This run uses the ASAP7 PDK with modified .lib files. The gates' delay, capacitance and power values were changed, so the results differ from those of the original ASAP7. The other PDK files (.lef, .gds, wire RC) are unchanged.

### src/rtl/axis_tiny_rr_arbiter.sv
// Round-robin AXI-Stream arbiter: one packet per grant, grant held until tlast,
// with a single registered output stage that can load and drain in the same cycle.
module axis_tiny_rr_arbiter #(
  parameter int BUS_WIDTH  = 1,
  parameter int NUM_PORTS  = 4,
  parameter int DEST_WIDTH = 4
) (
  input  logic                              aclk,
  input  logic                              arst,
  input  logic [NUM_PORTS*BUS_WIDTH*8-1:0]  s_axis_tdata,
  input  logic [NUM_PORTS-1:0]              s_axis_tvalid,
  input  logic [NUM_PORTS-1:0]              s_axis_tlast,
  output logic [NUM_PORTS-1:0]              s_axis_tready,
  output logic [BUS_WIDTH*8-1:0]            m_axis_tdata,
  output logic                              m_axis_tvalid,
  output logic                              m_axis_tlast,
  output logic [DEST_WIDTH-1:0]             m_axis_tdest,
  input  logic                              m_axis_tready
);

  localparam int DW    = BUS_WIDTH * 8;
  localparam int IDX_W = (NUM_PORTS > 1) ? $clog2(NUM_PORTS) : 1;

  typedef enum logic {
    IDLE   = 1'b0,
    LOCKED = 1'b1
  } state_t;

  state_t             state_q, state_d;
  logic [IDX_W-1:0]   ptr_q, ptr_d;
  logic [IDX_W-1:0]   grant_q, grant_d;

  logic [DW-1:0]         data_q;
  logic                  valid_q;
  logic                  last_q;
  logic [DEST_WIDTH-1:0] dest_q;

  logic [NUM_PORTS-1:0] ready;
  logic                 out_free;
  logic                 accept;
  logic                 grant_last;
  logic [DW-1:0]        grant_data;
  logic                 pick_found;
  logic [IDX_W-1:0]     pick_idx;
  int                   scan_idx;

  // The output slot is free when empty or when its beat leaves this cycle,
  // which is what lets a new beat load while the old one drains.
  assign out_free   = ~valid_q | m_axis_tready;
  assign grant_data = s_axis_tdata[int'(grant_q)*DW +: DW];
  assign grant_last = s_axis_tlast[grant_q];
  assign accept     = (state_q == LOCKED) & s_axis_tvalid[grant_q] & out_free;

  // First valid port scanning ptr, ptr+1, ... modulo NUM_PORTS.
  always_comb begin
    // NOTE: every always_comb output gets a default before any branch, so no path can infer a latch.
    pick_found = 1'b0;
    pick_idx   = ptr_q;
    scan_idx   = 0;
    for (int k = 0; k < NUM_PORTS; k++) begin
      scan_idx = int'(ptr_q) + k;
      if (scan_idx >= NUM_PORTS) scan_idx = scan_idx - NUM_PORTS;
      if (!pick_found && s_axis_tvalid[scan_idx]) begin
        pick_found = 1'b1;
        pick_idx   = IDX_W'(scan_idx);
      end
    end
  end

  // State register.
  always_ff @(posedge aclk) begin
    if (arst) begin
      // NOTE: sequential state uses non-blocking assignments so every register samples pre-edge values.
      state_q <= IDLE;
      ptr_q   <= '0;
      grant_q <= '0;
    end else begin
      state_q <= state_d;
      ptr_q   <= ptr_d;
      grant_q <= grant_d;
    end
  end

  // Next-state logic.
  always_comb begin
    state_d = state_q;
    ptr_d   = ptr_q;
    grant_d = grant_q;
    case (state_q)
      IDLE: begin
        if (pick_found) begin
          state_d = LOCKED;
          grant_d = pick_idx;
        end
      end
      LOCKED: begin
        // Release on the accepted tlast beat; the output register may still hold data.
        if (accept && grant_last) begin
          state_d = IDLE;
          ptr_d   = (grant_q == IDX_W'(NUM_PORTS - 1)) ? '0 : grant_q + 1'b1;
        end
      end
      default: state_d = IDLE;
    endcase
  end

  // Output logic: only the granted port may see ready.
  always_comb begin
    ready = '0;
    if (state_q == LOCKED) ready[grant_q] = out_free;
  end

  // Output register stage.
  always_ff @(posedge aclk) begin
    if (arst) begin
      data_q  <= '0;
      valid_q <= 1'b0;
      last_q  <= 1'b0;
      dest_q  <= '0;
    end else if (accept) begin
      data_q  <= grant_data;
      valid_q <= 1'b1;
      last_q  <= grant_last;
      dest_q  <= DEST_WIDTH'(grant_q);
    end else if (valid_q && m_axis_tready) begin
      valid_q <= 1'b0;
    end
  end

  assign s_axis_tready = ready;
  assign m_axis_tdata  = data_q;
  assign m_axis_tvalid = valid_q;
  assign m_axis_tlast  = last_q;
  assign m_axis_tdest  = dest_q;

endmodule

### config.mk
export PLATFORM = asap7
export DESIGN_NAME = axis_tiny_rr_arbiter
export DESIGN_NICKNAME = d
export VERILOG_FILES = /design/src/rtl/axis_tiny_rr_arbiter.sv
export SDC_FILE = /design/constraint.sdc
export NUM_CORES = 1
export LEC_CHECK = 0
export BC_NLDM_LIB_FILES = /design/modified/asap7sc7p5t_AO_RVT_FF_nldm_211120.lib /design/modified/asap7sc7p5t_INVBUF_RVT_FF_nldm_220122.lib /design/modified/asap7sc7p5t_OA_RVT_FF_nldm_211120.lib /design/modified/asap7sc7p5t_SIMPLE_RVT_FF_nldm_211120.lib /design/modified/asap7sc7p5t_SEQ_RVT_FF_nldm_220123.lib
export BUFFER_PORTS_ARGS = -buffer_cell BUFx2_ASAP7_75t_R
export CORE_MARGIN = 1.2
export CORE_UTILIZATION = 35
export CORNER = BC
export CTS_CLUSTER_SIZE = 40
export DETAILED_ROUTE_END_ITERATION = 10
export PLACE_DENSITY = 0.67
export SYNTH_ARGS = -nofsm -noshare
export SYNTH_HDL_FRONTEND = slang
export SYNTH_SLANG_ARGS = --single-unit
### constraint.sdc
# times in ps, capacitances in fF
create_clock -name aclk -period 210 [get_ports aclk]
set_input_delay 42 -clock aclk [delete_from_list [all_inputs] [get_ports aclk]]
set_output_delay 42 -clock aclk [all_outputs]
set_load 10 [all_outputs]
### asap7_excerpts/config.mk
# From asap7/config.mk (excerpt)
# A value set with ?= is a default, which the design's own settings replace.
export DONT_USE_CELLS          = *x1p*_ASAP7* *xp*_ASAP7*
export DONT_USE_CELLS          += SDF* ICG*
export MIN_ROUTING_LAYER       ?= M2
export MIN_CLK_ROUTING_LAYER   ?= M4
export MAX_ROUTING_LAYER       ?= M7
### asap7_excerpts/tech.lef
# From asap7/lef/asap7_tech_1x_201209.lef (excerpt)
LAYER M1
  TYPE ROUTING ;
  DIRECTION VERTICAL ;
  PITCH 0.036 ;
  WIDTH 0.018 ;
END M1
LAYER M2
  TYPE ROUTING ;
  DIRECTION HORIZONTAL ;
  WIDTH 0.018 ;
  PITCH 0.045 0.036 ;
END M2
LAYER M3
  TYPE ROUTING ;
  DIRECTION VERTICAL ;
  PITCH 0.036 ;
  WIDTH 0.018 ;
END M3
LAYER M4
  TYPE ROUTING ;
  DIRECTION HORIZONTAL ;
  PITCH 0.048 ;
  WIDTH 0.024 ;
END M4
LAYER M5
  TYPE ROUTING ;
  DIRECTION VERTICAL ;
  PITCH 0.048 ;
  WIDTH 0.024 ;
END M5
LAYER M6
  TYPE ROUTING ;
  DIRECTION HORIZONTAL ;
  PITCH 0.064 ;
  WIDTH 0.032 ;
END M6
LAYER M7
  TYPE ROUTING ;
  DIRECTION VERTICAL ;
  PITCH 0.064 ;
  WIDTH 0.032 ;
  TYPE ROUTING ;
  DIRECTION VERTICAL ;
END M7
# From asap7/lef/asap7sc7p5t_28_R_1x_220121a.lef (excerpt)
SITE asap7sc7p5t
  CLASS CORE ;
  SIZE 0.054 BY 0.270 ;
END asap7sc7p5t
### asap7_excerpts/setRC.tcl
# From asap7/setRC.tcl (excerpt)
# kohm/um and fF/um, for estimates until the routed wires are extracted.
set_layer_rc -layer M2 -resistance 4.62311E-02 -capacitance 1.84542E-01
set_layer_rc -layer M3 -resistance 3.63251E-02 -capacitance 1.53955E-01
set_layer_rc -layer M4 -resistance 2.03083E-02 -capacitance 1.89434E-01
set_layer_rc -layer M5 -resistance 1.93005E-02 -capacitance 1.71593E-01
set_layer_rc -layer M6 -resistance 1.18619E-02 -capacitance 1.76146E-01
set_layer_rc -layer M7 -resistance 1.25311E-02 -capacitance 1.47030E-01
set_wire_rc -signal -resistance 3.23151E-02 -capacitance 1.73323E-01
set_wire_rc -clock -resistance 5.13971E-02 -capacitance 1.44549E-01
### asap7_excerpts/modified/cells.lib
/* modified .lib: these are not the original PDK's values */
/* An excerpt, not the whole library; the values are the modified ones that the flow read. Cells:
   for some kinds of gate, the type with the most total area after synthesis of run 1. Some cells of
   the worst setup path after synthesis of run 1 are included. Some of that path's arcs have their
   delay table, with only the index points near the path's slews and loads. Where several tables fit
   an arc's edges, the slowest sets its delay; tables that set no delay on this path are left out.
   The other tables are samples, cut to their first index points. Units and nominal conditions, the
   same in each file, are given once. Everything else is left out. */
/* /design/modified/asap7sc7p5t_AO_RVT_FF_nldm_211120.lib (modified) */
library (asap7sc7p5t_AO_RVT_FF_nldm_211120) {
  delay_model : table_lookup;
  capacitive_load_unit (1,ff);
  leakage_power_unit : "1pW";
  time_unit : "1ps";
  voltage_unit : "1V";
  input_threshold_pct_fall : 50;
  input_threshold_pct_rise : 50;
  nom_voltage : 0.77;
  output_threshold_pct_fall : 50;
  output_threshold_pct_rise : 50;
  slew_lower_threshold_pct_fall : 10;
  slew_lower_threshold_pct_rise : 10;
  slew_upper_threshold_pct_fall : 90;
  slew_upper_threshold_pct_rise : 90;
  lu_table_template (delay_template_7x7_x1) {
    variable_1 : input_net_transition;
    variable_2 : total_output_net_capacitance;
  }
  power_lut_template (power_template_7x7_x1) {
    variable_1 : input_transition_time;
    variable_2 : total_output_net_capacitance;
  }
  cell (AO21x1_ASAP7_75t_R) {
    area : 0.08748;
    leakage_power () {
      value : 74.6337;
    }
    pin (Y) {
      direction : output;
      function : "(A1 * A2) + (B)";
      timing () {
        related_pin : "A1";
        timing_sense : positive_unate;
        timing_type : combinational;
        cell_rise (delay_template_7x7_x1) {
          index_1 ("5, 10");
          index_2 ("0.72, 1.44");
          values ( \
            "14.3974, 17.0535", \
            "15.4226, 18.0829" \
          );
        }
      }
      internal_power () {
        related_pin : "B";
        when : "(!A1 * !A2)";
        rise_power (power_template_7x7_x1) {
          index_1 ("5, 10, 20");
          index_2 ("0.72, 1.44, 2.88");
          values ( \
            "0.150721, 0.157812, 0.163961", \
            "0.143484, 0.149319, 0.155683", \
            "0.139247, 0.144536, 0.151257" \
          );
        }
      }
    }
    pin (A1) {
      direction : input;
      capacitance : 0.558007;
    }
    pin (A2) {
      direction : input;
      capacitance : 0.570756;
    }
    pin (B) {
      direction : input;
      capacitance : 0.571017;
    }
  }
}
/* /design/modified/asap7sc7p5t_INVBUF_RVT_FF_nldm_220122.lib (modified) */
library (asap7sc7p5t_INVBUF_RVT_FF_nldm_211120) {
  lu_table_template (delay_template_7x7_x1) {
    variable_1 : input_net_transition;
    variable_2 : total_output_net_capacitance;
  }
  cell (BUFx2_ASAP7_75t_R) {
    area : 0.0729;
    leakage_power () {
      value : 112.202;
    }
    pin (Y) {
      direction : output;
      function : "A";
    }
    pin (A) {
      direction : input;
      capacitance : 0.588583;
    }
  }
  cell (BUFx3_ASAP7_75t_R) {
    area : 0.08748;
    pin (Y) {
      direction : output;
      function : "A";
      timing () {
        related_pin : "A";
        timing_sense : positive_unate;
        timing_type : combinational;
        cell_rise (delay_template_7x7_x1) {
          index_1 ("20, 40");
          index_2 ("5.76, 11.52");
          values ( \
            "19.3747, 24.3756", \
            "22.8575, 27.9461" \
          );
        }
      }
    }
    pin (A) {
      direction : input;
      capacitance : 0.707383;
    }
  }
  cell (INVx1_ASAP7_75t_R) {
    area : 0.04374;
    leakage_power () {
      value : 31.9639;
    }
    pin (Y) {
      direction : output;
      function : "!A";
    }
    pin (A) {
      direction : input;
      capacitance : 0.635856;
    }
  }
  cell (INVx2_ASAP7_75t_R) {
    area : 0.05832;
    pin (Y) {
      direction : output;
      function : "!A";
      timing () {
        related_pin : "A";
        timing_sense : negative_unate;
        timing_type : combinational;
        cell_fall (delay_template_7x7_x1) {
          index_1 ("20, 40");
          index_2 ("2.88, 5.76, 11.52");
          values ( \
            "15.4577, 22.2171, 32.9862", \
            "19.8256, 28.8509, 42.3657" \
          );
        }
      }
    }
    pin (A) {
      direction : input;
      capacitance : 1.22802;
    }
  }
}
/* /design/modified/asap7sc7p5t_OA_RVT_FF_nldm_211120.lib (modified) */
library (asap7sc7p5t_OA_RVT_FF_nldm_211120) {
  lu_table_template (delay_template_7x7_x1) {
    variable_1 : input_net_transition;
    variable_2 : total_output_net_capacitance;
  }
  power_lut_template (power_template_7x7_x1) {
    variable_1 : input_transition_time;
    variable_2 : total_output_net_capacitance;
  }
  cell (OA211x2_ASAP7_75t_R) {
    area : 0.11664;
    leakage_power () {
      value : 92.2908;
    }
    pin (Y) {
      direction : output;
      function : "(A1 * B * C) + (A2 * B * C)";
      timing () {
        related_pin : "C";
        timing_sense : positive_unate;
        timing_type : combinational;
        when : "(A1 * A2 * B)";
        cell_fall (delay_template_7x7_x1) {
          index_1 ("20, 40");
          index_2 ("1.44, 2.88");
          values ( \
            "32.2708, 35.2226", \
            "39.4365, 42.3903" \
          );
        }
      }
      internal_power () {
        related_pin : "C";
        when : "(!A1 * A2 * B)";
        rise_power (power_template_7x7_x1) {
          index_1 ("5, 10, 20");
          index_2 ("1.44, 2.88, 5.76");
          values ( \
            "0.282989, 0.290387, 0.301773", \
            "0.280365, 0.287512, 0.298997", \
            "0.277107, 0.283146, 0.286668" \
          );
        }
      }
    }
    pin (A1) {
      direction : input;
      capacitance : 0.622341;
    }
    pin (A2) {
      direction : input;
      capacitance : 0.655982;
    }
    pin (B) {
      direction : input;
      capacitance : 0.50257;
    }
    pin (C) {
      direction : input;
      capacitance : 0.51435;
    }
  }
}
/* /design/modified/asap7sc7p5t_SIMPLE_RVT_FF_nldm_211120.lib (modified) */
library (asap7sc7p5t_SIMPLE_RVT_FF_nldm_250407) {
  lu_table_template (delay_template_7x7) {
    variable_1 : input_net_transition;
    variable_2 : total_output_net_capacitance;
  }
  cell (AND2x2_ASAP7_75t_R) {
    area : 0.08748;
    cell_leakage_power : 92.3034;
    leakage_power () {
      value : 92.3034;
    }
    pin (Y) {
      direction : output;
      function : "(A * B)";
      timing () {
        related_pin : "A";
        timing_sense : positive_unate;
        timing_type : combinational;
        cell_rise (delay_template_7x7) {
          index_1 ("5, 10, 20");
          index_2 ("1.44, 2.88");
          values ( \
            "21.1101, 24.7248", \
            "22.5192, 26.1304", \
            "25.0338, 28.6642" \
          );
        }
      }
    }
    pin (A) {
      direction : input;
      capacitance : 0.656011;
    }
    pin (B) {
      direction : input;
      capacitance : 0.669333;
    }
  }
  cell (NAND2x1_ASAP7_75t_R) {
    area : 0.08748;
    cell_leakage_power : 63.5298;
    leakage_power () {
      value : 63.5298;
    }
    pin (Y) {
      direction : output;
      function : "(!A) + (!B)";
      timing () {
        related_pin : "A";
        timing_sense : negative_unate;
        timing_type : combinational;
        cell_rise (delay_template_7x7) {
          index_1 ("5, 10");
          index_2 ("0.72, 1.44, 2.88");
          values ( \
            "12.3304, 15.5139, 21.7024", \
            "14.9364, 18.139, 24.3696" \
          );
        }
      }
    }
    pin (A) {
      direction : input;
      capacitance : 1.2732;
    }
    pin (B) {
      direction : input;
      capacitance : 1.27505;
    }
  }
  cell (NOR2x1_ASAP7_75t_R) {
    area : 0.08748;
    cell_leakage_power : 54.13;
    leakage_power () {
      value : 54.13;
    }
    pin (Y) {
      direction : output;
      function : "(!A * !B)";
      timing () {
        related_pin : "A";
        timing_sense : negative_unate;
        timing_type : combinational;
        cell_rise (delay_template_7x7) {
          index_1 ("5, 10");
          index_2 ("0.72, 1.44, 2.88");
          values ( \
            "7.13901, 9.12662, 13.0141", \
            "8.42133, 10.4724, 14.3794" \
          );
        }
      }
    }
    pin (A) {
      direction : input;
      capacitance : 1.37269;
    }
    pin (B) {
      direction : input;
      capacitance : 1.39128;
    }
  }
  cell (OR2x2_ASAP7_75t_R) {
    area : 0.08748;
    cell_leakage_power : 104.663;
    leakage_power () {
      value : 104.663;
    }
    pin (Y) {
      direction : output;
      function : "(A) + (B)";
    }
    pin (A) {
      direction : input;
      capacitance : 0.574119;
    }
    pin (B) {
      direction : input;
      capacitance : 0.572042;
    }
  }
  cell (OR3x2_ASAP7_75t_R) {
    area : 0.10206;
    pin (Y) {
      direction : output;
      function : "(A) + (B) + (C)";
      timing () {
        related_pin : "B";
        timing_sense : positive_unate;
        timing_type : combinational;
        cell_fall (delay_template_7x7) {
          index_1 ("5, 10, 20");
          index_2 ("2.88, 5.76");
          values ( \
            "40.24, 47.3148", \
            "41.8278, 48.9105", \
            "45.1831, 52.2699" \
          );
        }
      }
    }
    pin (A) {
      direction : input;
      capacitance : 0.654571;
    }
    pin (B) {
      direction : input;
      capacitance : 0.613134;
    }
    pin (C) {
      direction : input;
      capacitance : 0.643408;
    }
  }
  cell (TIELOx1_ASAP7_75t_R) {
    area : 0.04374;
    cell_leakage_power : 1.55515;
    leakage_power () {
      value : 1.55515;
    }
    pin (L) {
      direction : output;
      function : "0";
    }
  }
}
/* /design/modified/asap7sc7p5t_SEQ_RVT_FF_nldm_220123.lib (modified) */
library (asap7sc7p5t_SEQ_RVT_FF_nldm_220123) {
  lu_table_template (delay_template_7x7) {
    variable_1 : input_net_transition;
    variable_2 : total_output_net_capacitance;
  }
  power_lut_template (passive_power_template_7x1) {
    variable_1 : input_transition_time;
  }
  cell (DFFHQNx1_ASAP7_75t_R) {
    area : 0.2916;
    leakage_power () {
      value : 162.754;
    }
    pin (QN) {
      direction : output;
      function : "IQN";
      timing () {
        related_pin : "CLK";
        timing_sense : non_unate;
        timing_type : rising_edge;
        cell_rise (delay_template_7x7) {
          index_1 ("5, 10, 20");
          index_2 ("2.88, 5.76");
          values ( \
            "50.6142, 61.4629", \
            "52.4459, 63.3191", \
            "55.5381, 66.3887" \
          );
        }
      }
    }
    pin (CLK) {
      direction : input;
      capacitance : 0.490689;
      internal_power () {
        when : "(!D * !QN)";
        fall_power (passive_power_template_7x1) {
          index_1 ("5, 10");
          values ( \
            "0.576651, 0.571996" \
          );
        }
      }
    }
    pin (D) {
      direction : input;
      capacitance : 0.584069;
    }
    ff (IQN,IQNN) {
      clocked_on : "CLK";
      next_state : "!D";
    }
  }
}
# results with the modified .lib
Use of the excerpt's cells after synthesis of run 1:

Instances and area
* DFFHQNx1: number 17, area of all instances 4.957 um^2
* OA211x2: number 21, area of all instances 2.449 um^2
* AO21x1: number 20, area of all instances 1.750 um^2
* INVx1: number 38, area of all instances 1.662 um^2
* NAND2x1: number 16, area of all instances 1.400 um^2
* AND2x2: number 12, area of all instances 1.050 um^2
* OR2x2: number 11, area of all instances 0.962 um^2
* BUFx2: number 8, area of all instances 0.583 um^2
* NOR2x1: number 5, area of all instances 0.437 um^2
* OR3x2: number 2, area of all instances 0.204 um^2
* BUFx3: number 2, area of all instances 0.175 um^2
* INVx2: number 1, area of all instances 0.058 um^2
* TIELOx1: number 1, area of all instances 0.044 um^2
* other types (13): number 29, area of all instances 3.222 um^2
* total: number 183, area of all instances 18.954 um^2

Slew, load and delay along the worst setup path after synthesis of run 1:

Ideal clock, no wire load.

* path type: reg2reg
* launch clock arrival: 0.0 ps

Arcs
* DFFHQNx1: arc CLK to QN, transitions rise to rise, input transition 0.0 ps, fanout 6, load 4.19 fF, arc delay 53.7 ps
* INVx2: arc A to Y, transitions rise to fall, input transition 39.5 ps, fanout 5, load 3.91 fF, arc delay 22.9 ps
* OA211x2: arc C to Y, transitions fall to fall, input transition 28.4 ps, fanout 1, load 0.61 fF, arc delay 33.6 ps
* OR3x2: arc B to Y, transitions fall to fall, input transition 9.4 ps, fanout 5, load 3.71 fF, arc delay 43.7 ps
* INVx1: arc A to Y, transitions fall to rise, input transition 23.9 ps, fanout 2, load 1.54 fF, arc delay 19.9 ps
* BUFx3: arc A to Y, transitions rise to rise, input transition 24.2 ps, fanout 10, load 6.65 fF, arc delay 20.9 ps
* OA211x2: arc A2 to Y, transitions rise to rise, input transition 15.9 ps, fanout 1, load 0.58 fF, arc delay 20.3 ps

* arrival: 214.9 ps
* data required time: 191.6 ps
* path slack: -23.2 ps

# results with the modified .lib
==> results.txt, run 1 <==
status = finished with violations
failing checks = setup timing
period utilization = 1.100
ANT cells = 0
core area = 51.18 um2
CP Launch Point = grant_q[1]
DRC errors left = 0
Die ar. = 95.22 um2
CTS Hold Bufs = 0
headroom to the max-slew limit = 0.8807
fill count = 319
TritonCTS clock tree = done
Max Fclk = 4327 MHz
clock buffer depth = 2
Hold Startpoint = arst
first-pass GRT wire length = 745 um
Worst Setup Slack, final = -21.10 ps
mean area per synthesized cell = 0.1036 um2
CP arrival = 261 ps
io pins = 61
input/output buffers = 58
Psw = 0.0001763 W
Switching Share = 0.4068
hold_ws = 19.94 ps
post-route ant nets = 0
R2R Setup Slk = -21 ps
Distinct cells, synth = 26
pwr/cell area = 15830 nW/um2
pin count of the biggest net entering global routing = 14
TritonCTS buffer count = 3
final instance area = 27.37 um2
total wire length = 441 um
M3 wire len = 191 um
Leak = 20.88 nW
WHS Path Cells = 2
fin. max-slew vios = 0
Setup crit end kind = flop
Post-DP HPWL = 373.3 um
Register Area = 4.972 um2
Crit Path Max Fanout = 4
GR Overflow Total = 0
most frequent cells in the layout = BUFx2 (58), INVx1 (35), BUFx3 (26), OA211x2 (21), AO21x1 (19)
RSZ-0062 raised after global routing = yes
Starting Density = 0.3704
drt via density = 5.456
Routed M4 length = 36 um
multi-input logic area = 11.20 um2
share of layout cells above drive strength 1 = 0.5682
maxcap violations = 0
Critical Setup Path Class = reg2reg
Initial DRT Pass Iterations = 4
vias in the first global route = 1750
Syn. warnings = 1
Startpoint Class = flop
cell row count = 26
skew final = 1.529 ps
critical path required time = 240 ps
total number of vias = 1724
Max VDD drop = 0.003039 V
Syn Inst Count = 183
Worst-Margin Slew = 38.16 ps
M2 WL = 179 um
Die H = 9.758 um
Worst-path clk slew = 19 ps
dpl cell area = 26.03 um2
Placement Setup Slack = -17.39 ps
H-tree depth = 1
sequential fraction of the synthesis area = 0.2615
worst reg2reg path depth = 8
worst skew pair latency = 30 ps
type of the most critical hold path = in2reg
min Tclk post-route = 231.1 ps
all-layer global routing usage = 0.05907
share of total power in combinational logic = 0.586
final hold viol count = 0
FF-to-FF Start = grant_q[1]
FF-to-FF End = m_axis_tdata[5]
Post-Syn Area = 18.95 um2
TritonCTS sink count = 17
Root Buffer = BUFx2
Area growth syn-to-layout = 44.38%
commonest non-fill, non-tap cell in the layout = BUFx2
setup violators final = 19
total power = 0.0004333 W
Die Width = 9.758 um
Seq pwr share = 0.280
Iter 0 DRT Violations = 29
global placement routability congestion = 0.5189
drt wl/cell = 1.396 um
fin nets = 308
hold path endpoint = m_axis_tlast
clock share of power = 0.135
synthesized flop and latch total = 17
Int Pwr = 0.0002570 W
critical path, stage by stage, from the launching register on:
cell and delay, ps:
DFFHQNx2 57, BUFx6f 16, BUFx6f 11, NAND2x2 8
OA211x2 29, OR3x2 43, BUFx3 18, AO21x1 19
OA211x2 28
flip-flops by register name, indices dropped and copies added (netlist names):
register	count
m_axis_tvalid	1
m_axis_tdest	2
grant_q	2
ptr_q	2
state_q	1
m_axis_tdata	8
m_axis_tlast	1
worst max path at each step:
stage                       end  slack, ps  cells after the start
6_report        m_axis_tdata[5]        -21                      8
5_1_grt        s_axis_tready[3]        -28                      5
4_1_cts        s_axis_tready[3]        -21                      5
3_5_place_dp    m_axis_tdata[7]        -17                      6
3_3_place_gp    m_axis_tdata[4]        -19                      6
2_1_floorplan   m_axis_tdata[0]        -19                      6
power groups by stage:
stage                     clock [W]  sequential [W]  combinational, W
after global placement            0        0.000125          0.000240
after detailed placement          0        0.000125          0.000241
after global routing      0.0000625        0.000122          0.000265
after floorplan                   0        0.000126          0.000184
final                     0.0000584        0.000121          0.000254
after CTS                 0.0000592        0.000121          0.000250
cell type report:
cell class | instances | share of cell area
inverters | 39 | 0.06500
tie cells | 2 | 0.003197
multi-input cells | 113 | 0.4092
repair buffers | 89 | 0.2749
well taps | 52 | 0.05541
clock buffers | 4 | 0.01066
flip-flops and latches | 17 | 0.1817
what timing repair did:
action,in CTS,in global routing
setup buffers,4,2
hold endpoints to repair,0,0
pin swaps,6,5
endpoints found under the setup margin,18,19
gates resized for setup,12,5
metal layers:
metal  vias up  GRT usage  part of all wire
M3          93     0.1050              0.43
M7           -          0                 0
M2         843     0.1293              0.41
M6           0          0                 0
M1         756          -                 -
M5           0    0.03523             0.075
M4          32    0.01970             0.082
cell usage after synthesis:
cell	instances	share of area
BUFx3	2	0.0092
INVx1	38	0.088
AO21x1	20	0.092
OAI21x1	1	0.0062
AOI22x1	1	0.0077
AND3x1	5	0.023
AOI221x1	1	0.011
OR3x1	8	0.037
AND4x1	1	0.0054
OA21x2	2	0.011
OA211x2	21	0.13
AND2x2	12	0.055
AOI21x1	2	0.012
INVx2	1	0.0031
OR3x2	2	0.011
NAND2x1	16	0.074
OR4x1	1	0.0054
DFFHQNx1	17	0.26
BUFx4f	1	0.0062
AO22x1	3	0.021
BUFx2	8	0.031
NOR2x1	5	0.023
TIELOx1	1	0.0023
OR2x2	11	0.051
AO222x2	1	0.0092
BUFx6f	2	0.015
stage by stage:
step | TNS [ps] | std cells | utilization
finish | -310.2 | 316 | 0.5348
global route | -427.5 | 316 | 0.5348
CTS | -317.4 | 314 | 0.5271
detailed placement | -203.5 | 306 | 0.5085
global placement | -229.6 | 306 | 0.5085
floorplan | -213.5 | 184 | -
kinds of logic (layout without fill, tap and decap cells):
| family | after synthesis | in the layout | share of synthesized area |
|---|---|---|---|
| flops | 17 | 17 | 0.2615 |
| buf+inv | 52 | 132 | 0.1523 |
| simple gates | 61 | 61 | 0.2846 |
| other cells | 1 | 2 | 0.002308 |
| compound gates | 52 | 52 | 0.2992 |
No activity file was read; power rests on OpenSTA's default activity.
==> run 2, diff against run 1 <==
--- a/config.mk
+++ b/config.mk
@@ -12,6 +12,7 @@
 export CORNER = BC
 export CTS_CLUSTER_SIZE = 40
 export DETAILED_ROUTE_END_ITERATION = 10
+export MAX_ROUTING_LAYER = M5
 export PLACE_DENSITY = 0.67
 export SYNTH_ARGS = -nofsm -noshare
 export SYNTH_HDL_FRONTEND = slang
# results with the modified .lib
==> results.txt, run 2 (synthesis results as in run 1) <==
period utilization = 1.097 (was 1.100)
DRC errors left = 0 (unchanged)
Max VDD drop = 0.003081 V (was 0.003039 V)
H-tree depth = 1 (unchanged)
ANT cells = 0 (unchanged)
fin nets = 313 (was 308)
final hold viol count = 0 (unchanged)
Die H = 9.758 um (unchanged)
top sig layer = M5 (unchanged)
pin count of the biggest net entering global routing = 14 (unchanged)
pwr/cell area = 15820 nW/um2 (was 15830 nW/um2)
M2 WL = 183 um (was 179 um)
Worst Setup Slack, final = -20.43 ps (was -21.10 ps)
headroom to the max-slew limit = 0.8786 (was 0.8807)
drt wl/cell = 1.421 um (was 1.396 um)
global placement routability congestion = 0.5716 (was 0.5189)
skew final = 2.401 ps (was 1.529 ps)
clock buffer depth = 2 (unchanged)
fill count = 303 (was 319)
Register Area = 4.972 um2 (unchanged)
min Tclk post-route = 230.4 ps (was 231.1 ps)
TritonCTS clock tree = done (unchanged)
M3 wire len = 202 um (was 191 um)
type of the most critical hold path = in2reg (unchanged)
Die ar. = 95.22 um2 (unchanged)
fin. max-slew vios = 0 (unchanged)
buffer and inverter count on the worst path = 2 (was 3)
RSZ-0062 raised after global routing = yes (unchanged)
total wire length = 456 um (was 441 um)
worst skew pair latency = 31 ps (was 30 ps)
most frequent cells in the layout = BUFx2 (58), INVx1 (35), BUFx3 (29), OA211x2 (21), AO21x1 (19) (was BUFx2 (58), INVx1 (35), BUFx3 (26), OA211x2 (21), AO21x1 (19))
all-layer global routing usage = 0.07595 (was 0.05907)
cells along the critical path = NOR2x1, OR2x2, OR3x1, INVx2, BUFx6f (was BUFx6f, BUFx6f, NAND2x2, OA211x2, OR3x2, BUFx3, AO21x1, OA211x2)
input/output buffers = 58 (unchanged)
Crit-path slowest cell = DFFHQNx1 (was DFFHQNx2)
TritonCTS sink count = 17 (unchanged)
failing checks = setup timing (unchanged)
commonest non-fill, non-tap cell in the layout = BUFx2 (unchanged)
Root Buffer = BUFx2 (unchanged)
Worst-path clk slew = 21 ps (was 19 ps)
status = finished with violations (unchanged)
slowest stage delay, CP = 52 ps (was 57 ps)
TritonCTS buffer count = 3 (unchanged)
Initial DRT Pass Iterations = 4 (unchanged)
Leak = 21.91 nW (was 20.88 nW)
Iter 0 DRT Violations = 36 (was 29)
drt via density = 5.692 (was 5.456)
GR Overflow Total = 0 (unchanged)
Max Fclk = 4340 MHz (was 4327 MHz)
vias in the first global route = 1713 (was 1750)
Routed M4 length = 38 um (was 36 um)
Crit Path Max Fanout = 2 (was 4)
total number of vias = 1827 (was 1724)
max reg flops = 8 (unchanged)
cell row count = 26 (unchanged)
Post-DP HPWL = 375.5 um (was 373.3 um)
critical path required time = 168 ps (was 240 ps)
Startpoint Class = flop (unchanged)
setup violators final = 19 (unchanged)
maxcap violations = 0 (unchanged)
CTS Hold Bufs = 0 (unchanged)
Core Util, Final = 0.5456 (was 0.5348)
Setup crit end kind = output port (was flop)
CP arrival = 188 ps (was 261 ps)
post-route ant nets = 0 (unchanged)
first-pass GRT wire length = 734 um (was 745 um)
Area growth syn-to-layout = 47.31% (was 44.38%)
Critical Setup Path Class = reg2out (was reg2reg)
share of layout cells above drive strength 1 = 0.5762 (was 0.5682)
multi-input logic area = 11.20 um2 (unchanged)
critical path's top delay family = simple AND/OR/NAND/NOR gates (was compound AO/OA/AOI/OAI gates)
Die Width = 9.758 um (unchanged)
total power = 0.0004417 W (was 0.0004333 W)
Worst-Margin Slew = 38.85 ps (was 38.16 ps)
io pins = 61 (unchanged)
Starting Density = 0.3704 (unchanged)
core area = 51.18 um2 (unchanged)
==> run 2: cell count changes in the layout (fill, tap and decap cells not counted) <==
| cell | delta |
|---|---|
| BUFx6f | +2 |
| BUFx3 | +3 |
==> run 2: worst paths after layout <==
kind | startpoint | end | slack, ps | cells after the start
worst max-delay path | m_axis_tvalid | s_axis_tready[3] | -20 | 5
worst min-delay path | arst | m_axis_tlast | 19 | 2
worst max register to register | grant_q[1] | m_axis_tlast | -17 | 7
worst min register to register | ptr_q[0] | ptr_q[0] | 53 | 2
==> run 2: repair_timing <==
| item | CTS | global route |
|---|---|---|
| cloned | 1 | 0 |
| endpoints found under the setup margin | 18 | 19 |
| pin swaps | 8 | 2 |
| setup buffers | 5 | 5 |
| gates resized for setup | 20 | 3 |
==> run 2: routing by layer <==
layer,up-vias,GRT usage
M7,-,-
M6,0,-
M5,0,0.03393
M4,39,0.01928
M3,114,0.1088
M2,908,0.1238
M1,766,-
==> run 2: cell type report <==
class	count	area share
multi-input combinational	113	0.4010
tap	52	0.05431
inverter	39	0.06371
timing repair buffer	94	0.2893
clock buffer	4	0.01044
sequential	17	0.1781
tie	2	0.003133
==> run 2: power by group <==
group          total [W]  switching [W]  internal (W)
Combinational   0.000261       0.000135      0.000126
Sequential      0.000121     0.00000677      0.000114
Clock          0.0000594      0.0000378     0.0000217
Total           0.000442       0.000179      0.000262
==> run 2: per-stage QoR <==
step / setup WS (ps) / area [um2] / std cells / TNS (ps) / hold slack, ps
4_1_cts: -21.56 / 27.41 / 316 / -211.7 / 18.03
3_3_place_gp: -18.91 / 26.03 / 306 / -231.0 / 52.42
3_5_place_dp: -16.96 / 26.03 / 306 / -205.7 / 52.98
6_report: -20.43 / 27.92 / 321 / -248.6 / 18.57
2_1_floorplan: -18.88 / 19.09 / 184 / -213.5 / 35.66
5_1_grt: -28.42 / 27.92 / 321 / -336.6 / 18.02
